<file path="src/rtl/run_watchdog_pkg.sv">
// Shared types and helpers for the run watchdog: FSM state encoding and
// counter sizing. Optional elapsed-tick output is enabled by RUN_WATCHDOG_ELAPSED_EN.
package run_watchdog_pkg;

  typedef enum logic [1:0] {
    IDLE     = 2'd0,
    RUN      = 2'd1,
    EXPIRED  = 2'd2,
    FINISHED = 2'd3
  } wd_state_e;

  localparam int ELAPSED_W = 16;

  // Bits needed to hold every value from 0 up to and including limit.
  function automatic int cnt_width(input int limit);
    return $clog2(limit + 1);
  endfunction

endpackage

</file>
<file path="src/rtl/run_watchdog_tick_gen.sv">
// Prescaler: divides clk down to one tick every CLK_PER_TICK enabled cycles.
// The tick is decoded from the count, so a clear on the wrap cycle still lets it out.
module tick_gen
  import run_watchdog_pkg::*;
#(
  parameter int CLK_PER_TICK = 100000
) (
  input  logic clk,
  input  logic rst,
  input  logic clear,
  input  logic enable,
  output logic tick
);

  localparam int W = cnt_width(CLK_PER_TICK);
  localparam logic [W-1:0] LAST = W'(CLK_PER_TICK - 1);

  logic [W-1:0] count;

  assign tick = enable && (count == LAST);

  always_ff @(posedge clk) begin
    if (rst || clear) begin
      count <= '0;
    end else if (enable) begin
      count <= (count == LAST) ? '0 : count + 1'b1;
    end
  end

endmodule

</file>
<file path="src/rtl/run_watchdog.sv">
// Run watchdog: arms on start, expires after TIMEOUT_TICKS ticks without kick or done.
// Define RUN_WATCHDOG_ELAPSED_EN to add the saturating elapsed-tick output.
module run_watchdog
  import run_watchdog_pkg::*;
#(
  parameter int CLK_PER_TICK  = 100000,
  parameter int TIMEOUT_TICKS = 30,
  parameter int STEP_TICKS    = 1
) (
  input  logic clk,
  input  logic rst,
  input  logic start,
  input  logic kick,
  input  logic done,
  output logic running,
  output logic progress,
  output logic expired,
  output logic finished
`ifdef RUN_WATCHDOG_ELAPSED_EN
  ,
  output logic [ELAPSED_W-1:0] elapsed
`endif
);

  if (CLK_PER_TICK < 1) begin : g_bad_clk_per_tick
    $error("CLK_PER_TICK must be at least 1");
  end
  if (TIMEOUT_TICKS < 1) begin : g_bad_timeout_ticks
    $error("TIMEOUT_TICKS must be at least 1");
  end
  if (STEP_TICKS < 1) begin : g_bad_step_ticks
    $error("STEP_TICKS must be at least 1");
  end

  localparam int TW = cnt_width(TIMEOUT_TICKS);
  localparam int SW = cnt_width(STEP_TICKS);
  localparam logic [TW-1:0] T_LAST = TW'(TIMEOUT_TICKS - 1);
  localparam logic [SW-1:0] S_LAST = SW'(STEP_TICKS - 1);

  wd_state_e     state;
  wd_state_e     next_state;
  logic          tick;
  logic          prescale_clear;
  logic          in_run;
  logic [TW-1:0] tick_cnt;
  logic [SW-1:0] step_cnt;

  assign in_run = (state == RUN);

  tick_gen #(
    .CLK_PER_TICK(CLK_PER_TICK)
  ) u_tick_gen (
    .clk   (clk),
    .rst   (rst),
    .clear (prescale_clear),
    .enable(in_run),
    .tick  (tick)
  );

  // Priority inside RUN: start, then done, then kick, then expiry.
  always_comb begin
    next_state     = state;
    prescale_clear = 1'b0;
    case (state)
      RUN: begin
        if (start) begin
          prescale_clear = 1'b1;
        end else if (done) begin
          next_state = FINISHED;
        end else if (kick) begin
          prescale_clear = 1'b1;
        end else if (tick && (tick_cnt == T_LAST)) begin
          next_state = EXPIRED;
        end
      end
      default: begin
        if (start) begin
          next_state     = RUN;
          prescale_clear = 1'b1;
        end
      end
    endcase
  end

  always_ff @(posedge clk) begin
    if (rst) begin
      state    <= IDLE;
      running  <= 1'b0;
      expired  <= 1'b0;
      finished <= 1'b0;
    end else begin
      state    <= next_state;
      running  <= (next_state == RUN);
      expired  <= (next_state == EXPIRED);
      finished <= (next_state == FINISHED);
    end
  end

  // Kick restarts the timeout window only; the progress cadence keeps counting ticks.
  always_ff @(posedge clk) begin
    if (rst) begin
      tick_cnt <= '0;
      step_cnt <= '0;
      progress <= 1'b0;
    end else begin
      progress <= 1'b0;
      if (start) begin
        tick_cnt <= '0;
        step_cnt <= '0;
      end else if (in_run) begin
        if (kick) begin
          tick_cnt <= '0;
        end else if (tick) begin
          tick_cnt <= tick_cnt + 1'b1;
        end
        if (tick) begin
          if (step_cnt == S_LAST) begin
            step_cnt <= '0;
            progress <= 1'b1;
          end else begin
            step_cnt <= step_cnt + 1'b1;
          end
        end
      end
    end
  end

`ifdef RUN_WATCHDOG_ELAPSED_EN
  always_ff @(posedge clk) begin
    if (rst || start) begin
      elapsed <= '0;
    end else if (in_run && tick && (elapsed != {ELAPSED_W{1'b1}})) begin
      elapsed <= elapsed + 1'b1;
    end
  end
`endif

endmodule
</file>
<file path="config.mk">
export PLATFORM = ihp-sg13g2
export DESIGN_NAME = run_watchdog
export DESIGN_NICKNAME = d
export VERILOG_FILES = /design/src/rtl/run_watchdog_pkg.sv /design/src/rtl/run_watchdog_tick_gen.sv /design/src/rtl/run_watchdog.sv
export SDC_FILE = /design/constraint.sdc
export NUM_CORES = 1
export LEC_CHECK = 0
export ABC_AREA = 1
export BUFFER_PORTS_ARGS = -buffer_cell sg13g2_buf_2
export CAP_MARGIN = 10
export CELL_PAD_IN_SITES_DETAIL_PLACEMENT = 0
export CELL_PAD_IN_SITES_GLOBAL_PLACEMENT = 1
export CORE_UTILIZATION = 35
export CTS_BUF_LIST = sg13g2_buf_2 sg13g2_buf_4 sg13g2_buf_8
export CTS_CLUSTER_DIAMETER = 200
export DETAILED_ROUTE_END_ITERATION = 8
export GPL_ROUTABILITY_DRIVEN = 1
export PLACE_DENSITY_LB_ADDON = 0.1
export SLEW_MARGIN = 15
export SYNTH_ARGS = -nofsm -noshare
export SYNTH_HDL_FRONTEND = slang
export SYNTH_HIERARCHICAL = 1
export SYNTH_SLANG_ARGS = --single-unit
</file>
<file path="constraint.sdc">
create_clock -name clk -period 1.35 [get_ports clk]
set_clock_uncertainty 0.05 [all_clocks]
set_input_delay 0.135 -clock clk [delete_from_list [all_inputs] [get_ports clk]]
set_output_delay 0.135 -clock clk [all_outputs]
set_load 0.02 [all_outputs]
</file>
=== Word-level counts from Yosys, hierarchy flattened ===
Index checks and enable logic that the tools add are counted.

* Register bits: 29
* Word-level logic and storage cells: 43
* Input bits: 5
* Output and inout port bits: 4

* Multiplexer cells: 16
* Add/sub/neg operators: 3
* Equal/unequal tests: 6
* Reductions and logical operators: 8
* Bitwise operators: 2

{| class="wikitable"
|+ Operator list
! kind !! number
|-
| $add 17x1->17 const B || 1
|-
| $eq 17x17->1 const B || 1
|-
| $mux 17 || 1
|-
| $mux 2 || 6
|-
| $mux 5 || 2
|-
| $mux 1 || 7
|-
| $add 5x1->5 const B || 1
|-
| $eq 5x5->1 const B || 1
|-
| $eq 2x1->1 const B || 2
|-
| $eq 2x2->1 const B || 2
|-
| $reduce_and 2->1 || 2
|-
| $reduce_or 4->1 || 1
|-
| $logic_and 1x1->1 || 2
|-
| $not 1->1 || 2
|-
| $reduce_bool 2->1 || 1
|-
| $reduce_or 2->1 || 1
|-
| $add 1x1->1 const B || 1
|-
| $logic_or 1x1->1 || 1
|}

=== Depth between registers and ports, before layout ===
Gate-level depths: netlist of run 1.

* Word-level depth: 9
* Mapped depth: 14
* Mapped depth without buffers: 14

=== Hierarchy ===
Netlist of run 1, hierarchy kept.

{| class="wikitable"
|+ By module, submodules not included
! module !! area each (sq um) !! seq. area each (sq um) !! cells each !! times used
|-
| tick_gen || 1554.9 || 832.8 || 105 || 1
|-
| run_watchdog || 1005.1 || 538.9 || 67 || 1
|}

=== Worst setup path after synthesis of run 1 ===
Ideal clock, no wire load.

* Path kind: reg2reg
* Start: register state[0]
* End: register u_tick_gen.count[16]
* Data arrival time: 1.073 ns
* Data required time: 1.181 ns
* Buffers on the path: 0
* Library setup time: 0.119 ns
* Stages on the path, launching flop included: 10
* Setup slack: 0.108 ns
* Cells stage by stage: dfrbpq_1 inv_4 nor2_2 nand2_2 nor2b_2 nand3_1 nor3_2 nand3_1 nand2b_2 nor2b_2

* Cells in the longest elaborated chain, start to end: 3

{| class="wikitable"
|+ Ends and longest elaborated chain
! what !! RTL line !! text
|-
| from (decl) || run_watchdog.sv:40 || <nowiki>wd_state_e state;</nowiki>
|-
| from (signal assigned) || run_watchdog.sv:92 || <nowiki>state <= next_state;</nowiki>
|-
| $eq 2x1->1 (*) || run_watchdog.sv:48 || <nowiki>assign in_run = (state == RUN);</nowiki>
|-
| named net in_run || run_watchdog.sv:44 || <nowiki>logic in_run;</nowiki>
|-
| $mux 1 || run_watchdog.sv:64 || <nowiki>case (state)</nowiki>
|-
| $logic_or 1x1->1 || run_watchdog_tick_gen.sv:23 || <nowiki>if (rst || clear) begin</nowiki>
|-
| to (signal assigned) || run_watchdog_tick_gen.sv:26 || <nowiki>count <= (count == LAST) ? '0 : count + 1'b1;</nowiki>
|-
| to (decl) || run_watchdog_tick_gen.sv:18 || <nowiki>logic [W-1:0] count;</nowiki>
|}

The timed path passes the listed nets; every way through them passes the cells marked *.
A chain may end at the register's enable or synchronous reset.

=== Worst setup path after layout of run 1 ===
* Start: register state[0]
* End: register u_tick_gen.count[11]

The elaborated chain is that of the path after synthesis.

==> impl_summary.txt, run 1 <==
----------------------------------------------------
[Outcome]
  Outcome ... completed

[Clock network]
  Clock tree from TritonCTS ... built
  Clock Tree Root ... sg13g2_buf_4
  Clock transition at the registers of the reported paths ... roughly 0.05 ns
  Clock buffer count from CTS ... 5
  CTS sink count ... 28
  Max Root-Sink Buffers ... 2
  Clock insertion delay at the later pin of the skew report ... ~0.20 ns
  CTS Hold Buffers Added ... 0
  H-tree Lvls ... 2

[Power and ir drop]
  Power density over the cells ... approximately 490 nW/um^2
  Part of the total power dissipated in sequential elements ... between 70 and 80%
  Standby leakage power ... around 0.25 uW
  Overall power of the completed layout ... about 1500 uW
  Fraction of power consumed by combinational cells ... ~3.8%
  Cell internal power dissipation ... roughly 1300 uW
  Power share of the clock group ... between 20 and 25%
  VDD IR-drop max ... roughly 0.0028 V
  Sw frac ... 14.0%
  Total net switching power ... around 210 uW

[Route]
  Count of antenna-violating nets left after detailed routing ... 0
  WL final ... approximately 3600 um
  Iteration count of the initial detailed-routing pass ... 4
  DRC Markers ... 0
  Average vias per placed instance ... around 5.0
  Number of DRC violations after detailed-routing iteration 0 ... 50
  Routed len/inst ... ~16 um
  Total vias in the final route ... 1118

[Synthesis]
  Complex-gate fraction of the synthesized area ... approximately 4.1%
  Synthesized area ... around 2600 sq um
  Portion of netlist area occupied by mux cells ... 0%
  Flip-flop and latch count after synthesis ... 28
  Avg Inst Size Synth ... ~15 sq um
  Flip-flop cell with the highest count after synthesis ... sg13g2_dfrbpq_1
  Count of warnings emitted by yosys ... 4
  Sequential area share after synthesis ... a little over half
  Gate count of the mapped netlist ... between 150 and 200
  Share of the synthesized netlist area taken by xor and xnor gates ... 0%
  Largest family of logic cells by synthesized area ... simple AND/OR/NAND/NOR gates
  Unique cell type count in the Yosys netlist ... 22
  Simple-gate share of the synthesized area ... between 30% and 40%

[Final layout]
  Antenna diode count ... 0
  Area growth from synthesis to final layout ... 20.0%
  FF+latch area ... about 1400 sq um
  Fraction of final layout cells with drive strength greater than 1 ... approximately 26%
  Multi-input combinational cell area ... approximately 1100 sq um
  Final net count ... 230
  Final core area utilization ... 43.5%
  Fillers ... between 400 and 500

[STA]
  Min cycle time layout ... around 1.3 ns
  Top achievable clock speed ... roughly 790 MHz
  Pins over their fanout limit ... 0
  Number of endpoints with negative hold slack in the final report ... 0
  RSZ-0062 raised after global routing ... yes
  Aggregate negative setup slack ... 0 ns
  Fraction of the cycle the final worst path needs ... between 90 and 100%
  Number of pins exceeding their max-slew limit in the final report ... 0
  Least-Margin Pin Slew ... about 0.27 ns
  Finish-stage setup viols ... 0
  Relative slew margins ... between 80 and 90%
  Final setup margin ... 0.0790 ns
  Worst hold slack across all endpoints ... around 0.070 ns

[Floorplan]
  Width of the die ... ~120 um
  Number of placement rows ... 22
  Effective utilization at floorplan ... approximately 36%
  Area enclosed by the die boundary ... about 15000 sq um
  Area of the core ... between 7000 and 8000 sq um
  Number of well taps ... 0
  Num ports ... 9
  Height of the die ... roughly 120 um

[Placed design]
  Final estimated routing congestion in global placement ... between 0.4 and 0.5
  Setup slack after placement ... 0.0153 ns
  Number of buffer cells added on primary ports ... 8
  Sum of net half-perimeters after detailed placement ... 2890 um

[Worst setup path]
  Critical path type ... reg2reg
  Data required time of the worst path ... between 1 and 1.5 ns
  Setup crit end kind ... flip-flop
  Critical path destination ... u_tick_gen/count[11]
  Worst R2R Setup Slack ... 0.08 ns
  Reg-to-Reg End ... u_tick_gen/count[11]
  Worst Setup SP ... state[0]
  Startpoint Class ... flip-flop
  Worst r2r path cells ... 11
  Worst path arrival time ... between 1 and 1.5 ns
  Critical path peak fanout ... 3
  Reg2Reg Launch Point ... state[0]

[Worst hold path]
  Path class of the lowest-slack min-delay path ... in2reg

[Global routing]
  Number of global-route vias before repair ... 1129
  Maximum number of pins on one net before global-route repair ... 9
  Number of antenna violations at the first check in global routing ... 0
  Total congestion overflow ... 0
  Tot GR Track Use ... 3.87%
  Wire length of the first global-routing pass ... 6230 um

[Job]
  Number of max-cap violations ... 0

----------------------------------------------------
==> through the flow <==
| stage | cell area (sq um) | instances |
|---|---|---|
| 6_report | 3070 | 223 |
| 3_3_place_gp | 2860 | 212 |
| 3_5_place_dp | 2860 | 212 |
| 4_1_cts | 2940 | 217 |
| 5_1_grt | 3070 | 223 |
| 2_1_floorplan | 2750 | 198 |
==> power by group through the flow <==
stage | clock (uW) | sequential [uW] | combinational (uW)
4_1_cts | 326 | 1130 | 53.4
3_5_place_dp | 0 | 1150 | 53.1
2_1_floorplan | 0 | 1150 | 33.7
3_3_place_gp | 0 | 1150 | 52.9
5_1_grt | 356 | 1130 | 64.9
6_report | 304 | 1130 | 56.1
==> synth_stat cells, drive strengths merged (2+ instances only) <==
master	n	share of area [%]
nor2b	6	2.4
a21oi	7	2.5
nand3	3	1.1
nand2b	3	1.5
nor3	21	8.3
nand2	29	8.9
dfrbpq	28	54
o21ai	2	0.71
nor2	35	10
tiehi	2	0.57
inv	28	6.2
nand4	4	1.7
==> logic make-up (layout without fill, tap and decap cells) <==
logic type / count (synthesis) / count (layout)
AOI/OAI and AO/OA: 11 / 11
DFF: 28 / 28
and+or+nand+nor: 103 / 103
buffers and inverters: 28 / 53
other: 2 / 28
==> critical path, cell delays in order, from the launching register on <==
cell             delay (ns)
sg13g2_dfrbpq_2        0.22
sg13g2_inv_4           0.03
sg13g2_nor2_2          0.08
sg13g2_nand2_2         0.07
sg13g2_nor2b_2         0.08
sg13g2_nand3_1         0.09
sg13g2_buf_4           0.10
sg13g2_nor2_2          0.07
sg13g2_nand2_1         0.11
sg13g2_nor2_1          0.12
sg13g2_nor2_1          0.05
sg13g2_nor3_1          0.08
==> cell type report <==
class	count	share of cell area, %
timing repair buffer	20	5.55
clock buffer	5	2.36
sequential	28	45.0
tie	28	6.62
inverter	28	5.61
multi-input combinational	114	34.8
==> what timing repair did <==
| action | CTS | global route |
|---|---|---|
| resized for setup | 1 | 25 |
| pin swaps | 0 | 7 |
| endpoints found under the setup margin | 2 | 17 |
| setup buffers | 0 | 6 |
==> worst min-delay path by stage <==
stage | startpoint | endpoint | slack, ns | cells past startpoint
after floorplan | start | running | 0.18 | 2
after global placement | u_tick_gen/count[15] | u_tick_gen/count[15] | 0.24 | 2
after detailed placement | u_tick_gen/count[15] | u_tick_gen/count[15] | 0.24 | 2
after CTS | start | running | 0.07 | 3
after global routing | start | running | 0.07 | 3
final | start | running | 0.07 | 3
==> placed cells by master, fill, tap and decap left out, types with 5 or more instances in the layout <==
cell type and count:
sg13g2_a21oi_1 7, sg13g2_buf_1 9, sg13g2_buf_2 10, sg13g2_buf_4 6
sg13g2_dfrbpq_1 22, sg13g2_dfrbpq_2 6, sg13g2_inv_1 21, sg13g2_inv_2 5
sg13g2_nand2_1 18, sg13g2_nand2_2 11, sg13g2_nor2_1 30, sg13g2_nor2_2 5
sg13g2_nor3_1 14, sg13g2_nor3_2 7, sg13g2_tiehi 28
==> registers in the layout, indices dropped and copies added (netlist names) <==
register          cells
expired               1
finished              1
progress              1
running               1
state                 2
tick_cnt              5
u_tick_gen/count     17
==> metal layers <==
metal   track usage (%)  routed length (um)  part of all wire, %  vias up
Metal1                -                   -                    -      640
Metal2             9.24                1940                   54      468
Metal3             6.54                1650                   45       10
Metal4                0                  33                 0.91        0
Metal5                0                   0                    0        -
Note: power is estimated with default switching activity, not from simulation.
==> run 2: changes to the inputs <==
--- a/config.mk
+++ b/config.mk
@@ -10,12 +10,14 @@
 export CAP_MARGIN = 10
 export CELL_PAD_IN_SITES_DETAIL_PLACEMENT = 0
 export CELL_PAD_IN_SITES_GLOBAL_PLACEMENT = 1
+export CORE_ASPECT_RATIO = 1.25
 export CORE_UTILIZATION = 35
 export CTS_BUF_LIST = sg13g2_buf_2 sg13g2_buf_4 sg13g2_buf_8
 export CTS_CLUSTER_DIAMETER = 200
 export DETAILED_ROUTE_END_ITERATION = 8
 export GPL_ROUTABILITY_DRIVEN = 1
 export PLACE_DENSITY_LB_ADDON = 0.1
+export REMOVE_ABC_BUFFERS = 1
 export SLEW_MARGIN = 15
 export SYNTH_ARGS = -nofsm -noshare
 export SYNTH_HDL_FRONTEND = slang
==> run 2 against run 1 <==
Routed wire length up 11%. Sequential power about the same. Sequential cell count unchanged. Critical path type unchanged. Critical endpoint is now u_tick_gen/count[9].
==> impl_summary.txt, run 2 (synthesis gave the netlist of run 1 again) <==
----------------------------------------------------
[Worst setup path]
  Delay of the slowest cell on the worst path ... 0.21 ns (about the same)
  Critical path peak fanout ... 5 (+2)
  Buffering stage count on the worst path with inverters included ... 4 (+2)
  Max stage delay cell, worst path ... sg13g2_dfrbpq_2
  Data required time of the worst path ... 1.36 ns (about the same)
  Critical path's top delay family ... simple AND/OR/NAND/NOR gates
  Startpoint Class ... flip-flop
  Worst path arrival time ... 1.26 ns (-0.03 ns)
  Critical path type ... reg2reg
  Setup crit end kind ... flip-flop
  Cells traversed along the worst timing path ... inv_4 > nor2_2 > nand2_2 > nor2b_2 > nand3_1 > buf_4 > nor3_2 > buf_8 > buf_1 > nor2_1 > nor3_1

[Floorplan]
  Width of the die ... 111 um (-7.5%)
  Area enclosed by the die boundary ... 14600 sq um (+0.26%)
  Num ports ... 9 (unchanged)
  Height of the die ... 131 um (+8.4%)
  Number of placement rows ... 24 (+9.1%)
  Area of the core ... 6880 sq um (-2.6%)
  Number of well taps ... 0 (unchanged)
  Effective utilization at floorplan ... 37.2% (+0.97 points)

[Final layout]
  Final std cells w/o fill ... 231 (+3.6%)
  Antenna diode count ... 0 (unchanged)
  Fraction of final layout cells with drive strength greater than 1 ... 27.3% (+1.7 points)
  Register with the highest flop count ... u_tick_gen/count
  Final net count ... 238 (+3.5%)
  Final Instance Area ... 3160 sq um (+2.7%)
  Final core area utilization ... 45.9% (+2.4 points)
  Max FFs per register ... 17 (unchanged)
  Commonest cells after routing, fill and taps aside ... sg13g2_nor2_1, sg13g2_tiehi, sg13g2_dfrbpq_1
  Area growth from synthesis to final layout ... 23.2%
  Biggest regs ... u_tick_gen/count: 17 flops, tick_cnt: 5 flops, state: 2 flops

[STA]
  Finish-stage setup viols ... 0 (unchanged)
  Relative slew margins ... 91.1% (+2.0 points)
  RSZ-0062 raised after global routing ... yes
  Min cycle time layout ... 1.25 ns (-0.0231 ns)
  Fraction of the cycle the final worst path needs ... 92.4% (-1.7 points)
  Pins over their fanout limit ... 0 (unchanged)
  Number of pins exceeding their max-slew limit in the final report ... 0 (unchanged)
  Worst hold slack across all endpoints ... 0.0790 ns (+0.00873 ns)
  Top achievable clock speed ... 801 MHz (+1.8%)
  Least-Margin Pin Slew ... 0.222 ns (-0.0493 ns)
  Number of endpoints with negative hold slack in the final report ... 0 (unchanged)

[Route]
  Total length of routed Metal4 wires ... 119 um (+260%)
  Iteration count of the initial detailed-routing pass ... 4 (unchanged)
  Average vias per placed instance ... 5.14 (+2.5%)
  WL final ... 4020 um (+11%)
  Number of DRC violations after detailed-routing iteration 0 ... 83 (+66%)
  DRC Markers ... 0 (unchanged)
  Metal2 Routed Length ... 2380 um (+23%)
  Count of antenna-violating nets left after detailed routing ... 0 (unchanged)
  Total vias in the final route ... 1187 (+6.2%)
  Routed len/inst ... 17.4 um (+7.1%)
  DR WL Metal3 ... 1520 um (-8.0%)

[Placed design]
  Sum of net half-perimeters after detailed placement ... 3110 um (+7.5%)
  Number of buffer cells added on primary ports ... 8 (unchanged)
  Final estimated routing congestion in global placement ... 0.483 (+11%)
  Cell area reported after detailed placement ... 2870 sq um (+0.32%)
  Number of instances in the placed design ... 213 (+0.47%)

[Clock network]
  Clock insertion delay at the later pin of the skew report ... 0.19 ns (about the same)
  H-tree Lvls ... 2 (unchanged)
  Max Root-Sink Buffers ... 2 (unchanged)
  Clock transition at the registers of the reported paths ... 0.05 ns (about the same)
  Clock Tree Root ... sg13g2_buf_4
  CTS Hold Buffers Added ... 0 (unchanged)
  Clock buffer count from CTS ... 5 (unchanged)
  Clock tree from TritonCTS ... built
  CTS sink count ... 28 (unchanged)

[Global routing]
  Number of global-route vias before repair ... 1148 (+1.7%)
  Tot GR Track Use ... 4.03% (+0.17 points)
  Number of antenna violations at the first check in global routing ... 0 (unchanged)
  Wire length of the first global-routing pass ... 6470 um (+3.8%)
  Maximum number of pins on one net before global-route repair ... 8 (-1)
  Total congestion overflow ... 0 (unchanged)

[Power and ir drop]
  Overall power of the completed layout ... 1510 uW (+1.1%)
  Standby leakage power ... 0.237 uW (-6.5%)
  Power share of the clock group ... 20.8% (+0.4 points)
  Total net switching power ... 221 uW (+5.8%)
  VDD IR-drop max ... 0.00349 V (+26%)
  Cell internal power dissipation ... 1290 uW (+0.29%)
  Power density over the cells ... 478 nW/um^2 (-1.6%)
  Fraction of power consumed by combinational cells ... 4.3% (+0.5 points)
  Part of the total power dissipated in sequential elements ... 74.9% (-0.9 points)
  Sw frac ... 14.7% (+0.66 points)

[Worst hold path]
  Path class of the lowest-slack min-delay path ... in2reg

[Job]
  Number of max-cap violations ... 0 (unchanged)

[Outcome]
  Outcome ... completed

----------------------------------------------------
## run 2: cell count changes in the layout (fill, tap and decap cells not counted), sizes merged
cell / change
buf: +8
## run 2: area by class of cell
| class | count | area (sq um) |
|---|---|---|
| timing repair buffer | 28 | 256 |
| multi-input combinational | 114 | 1070 |
| sequential | 28 | 1380 |
| fill | 453 | 3720 |
| tie | 28 | 203 |
| clock buffer | 5 | 72.6 |
| inverter | 28 | 172 |
## run 2: worst paths after layout
path	cells past startpoint	slack (ns)	to	from
max	11	0.10	u_tick_gen/count[9]	state[0]
min	3	0.08	running	start
max reg2reg	11	0.10	u_tick_gen/count[9]	state[0]
min reg2reg	2	0.26	u_tick_gen/count[15]	u_tick_gen/count[15]
## run 2: through the flow
step / setup TNS (ns) / worst slack [ns]
2_1_floorplan: 0 / 0.108
3_3_place_gp: 0 / 0.0544
3_5_place_dp: 0 / 0.0151
4_1_cts: 0 / 0.00611
5_1_grt: -0.194 / -0.0475
6_report: 0 / 0.102
## run 2: timing repair
action | in CTS | in global routing
resized for setup | 1 | 26
endpoints found under the setup margin | 4 | 19
pin swaps | 1 | 9
setup buffers | 5 | 8
## run 2: worst register-to-register path: stages, from the launching register on
cell	delay, ns
sg13g2_dfrbpq_2	0.21
sg13g2_inv_4	0.03
sg13g2_nor2_2	0.09
sg13g2_nand2_2	0.08
sg13g2_nor2b_2	0.06
sg13g2_nand3_1	0.08
sg13g2_buf_4	0.10
sg13g2_nor3_2	0.09
sg13g2_buf_8	0.10
sg13g2_buf_1	0.08
sg13g2_nor2_1	0.04
sg13g2_nor3_1	0.11
## run 2: routing by layer
| layer | track usage (%) | vias to the layer above | part of all wire [%] |
|---|---|---|---|
| Metal1 | - | 660 | - |
| Metal5 | 0 | - | 0 |
| Metal4 | 0 | 0 | 3.0 |
| Metal3 | 5.86 | 28 | 38 |
| Metal2 | 10.8 | 499 | 59 |
## run 2: power groups by stage
stage	Combinational [uW]	Sequential [uW]	Clock (uW)
global route	73.0	1130	363
detailed placement	55.6	1140	0
CTS	55.6	1130	332
finish	64.4	1130	313
floorplan	33.7	1150	0
global placement	54.8	1140	0
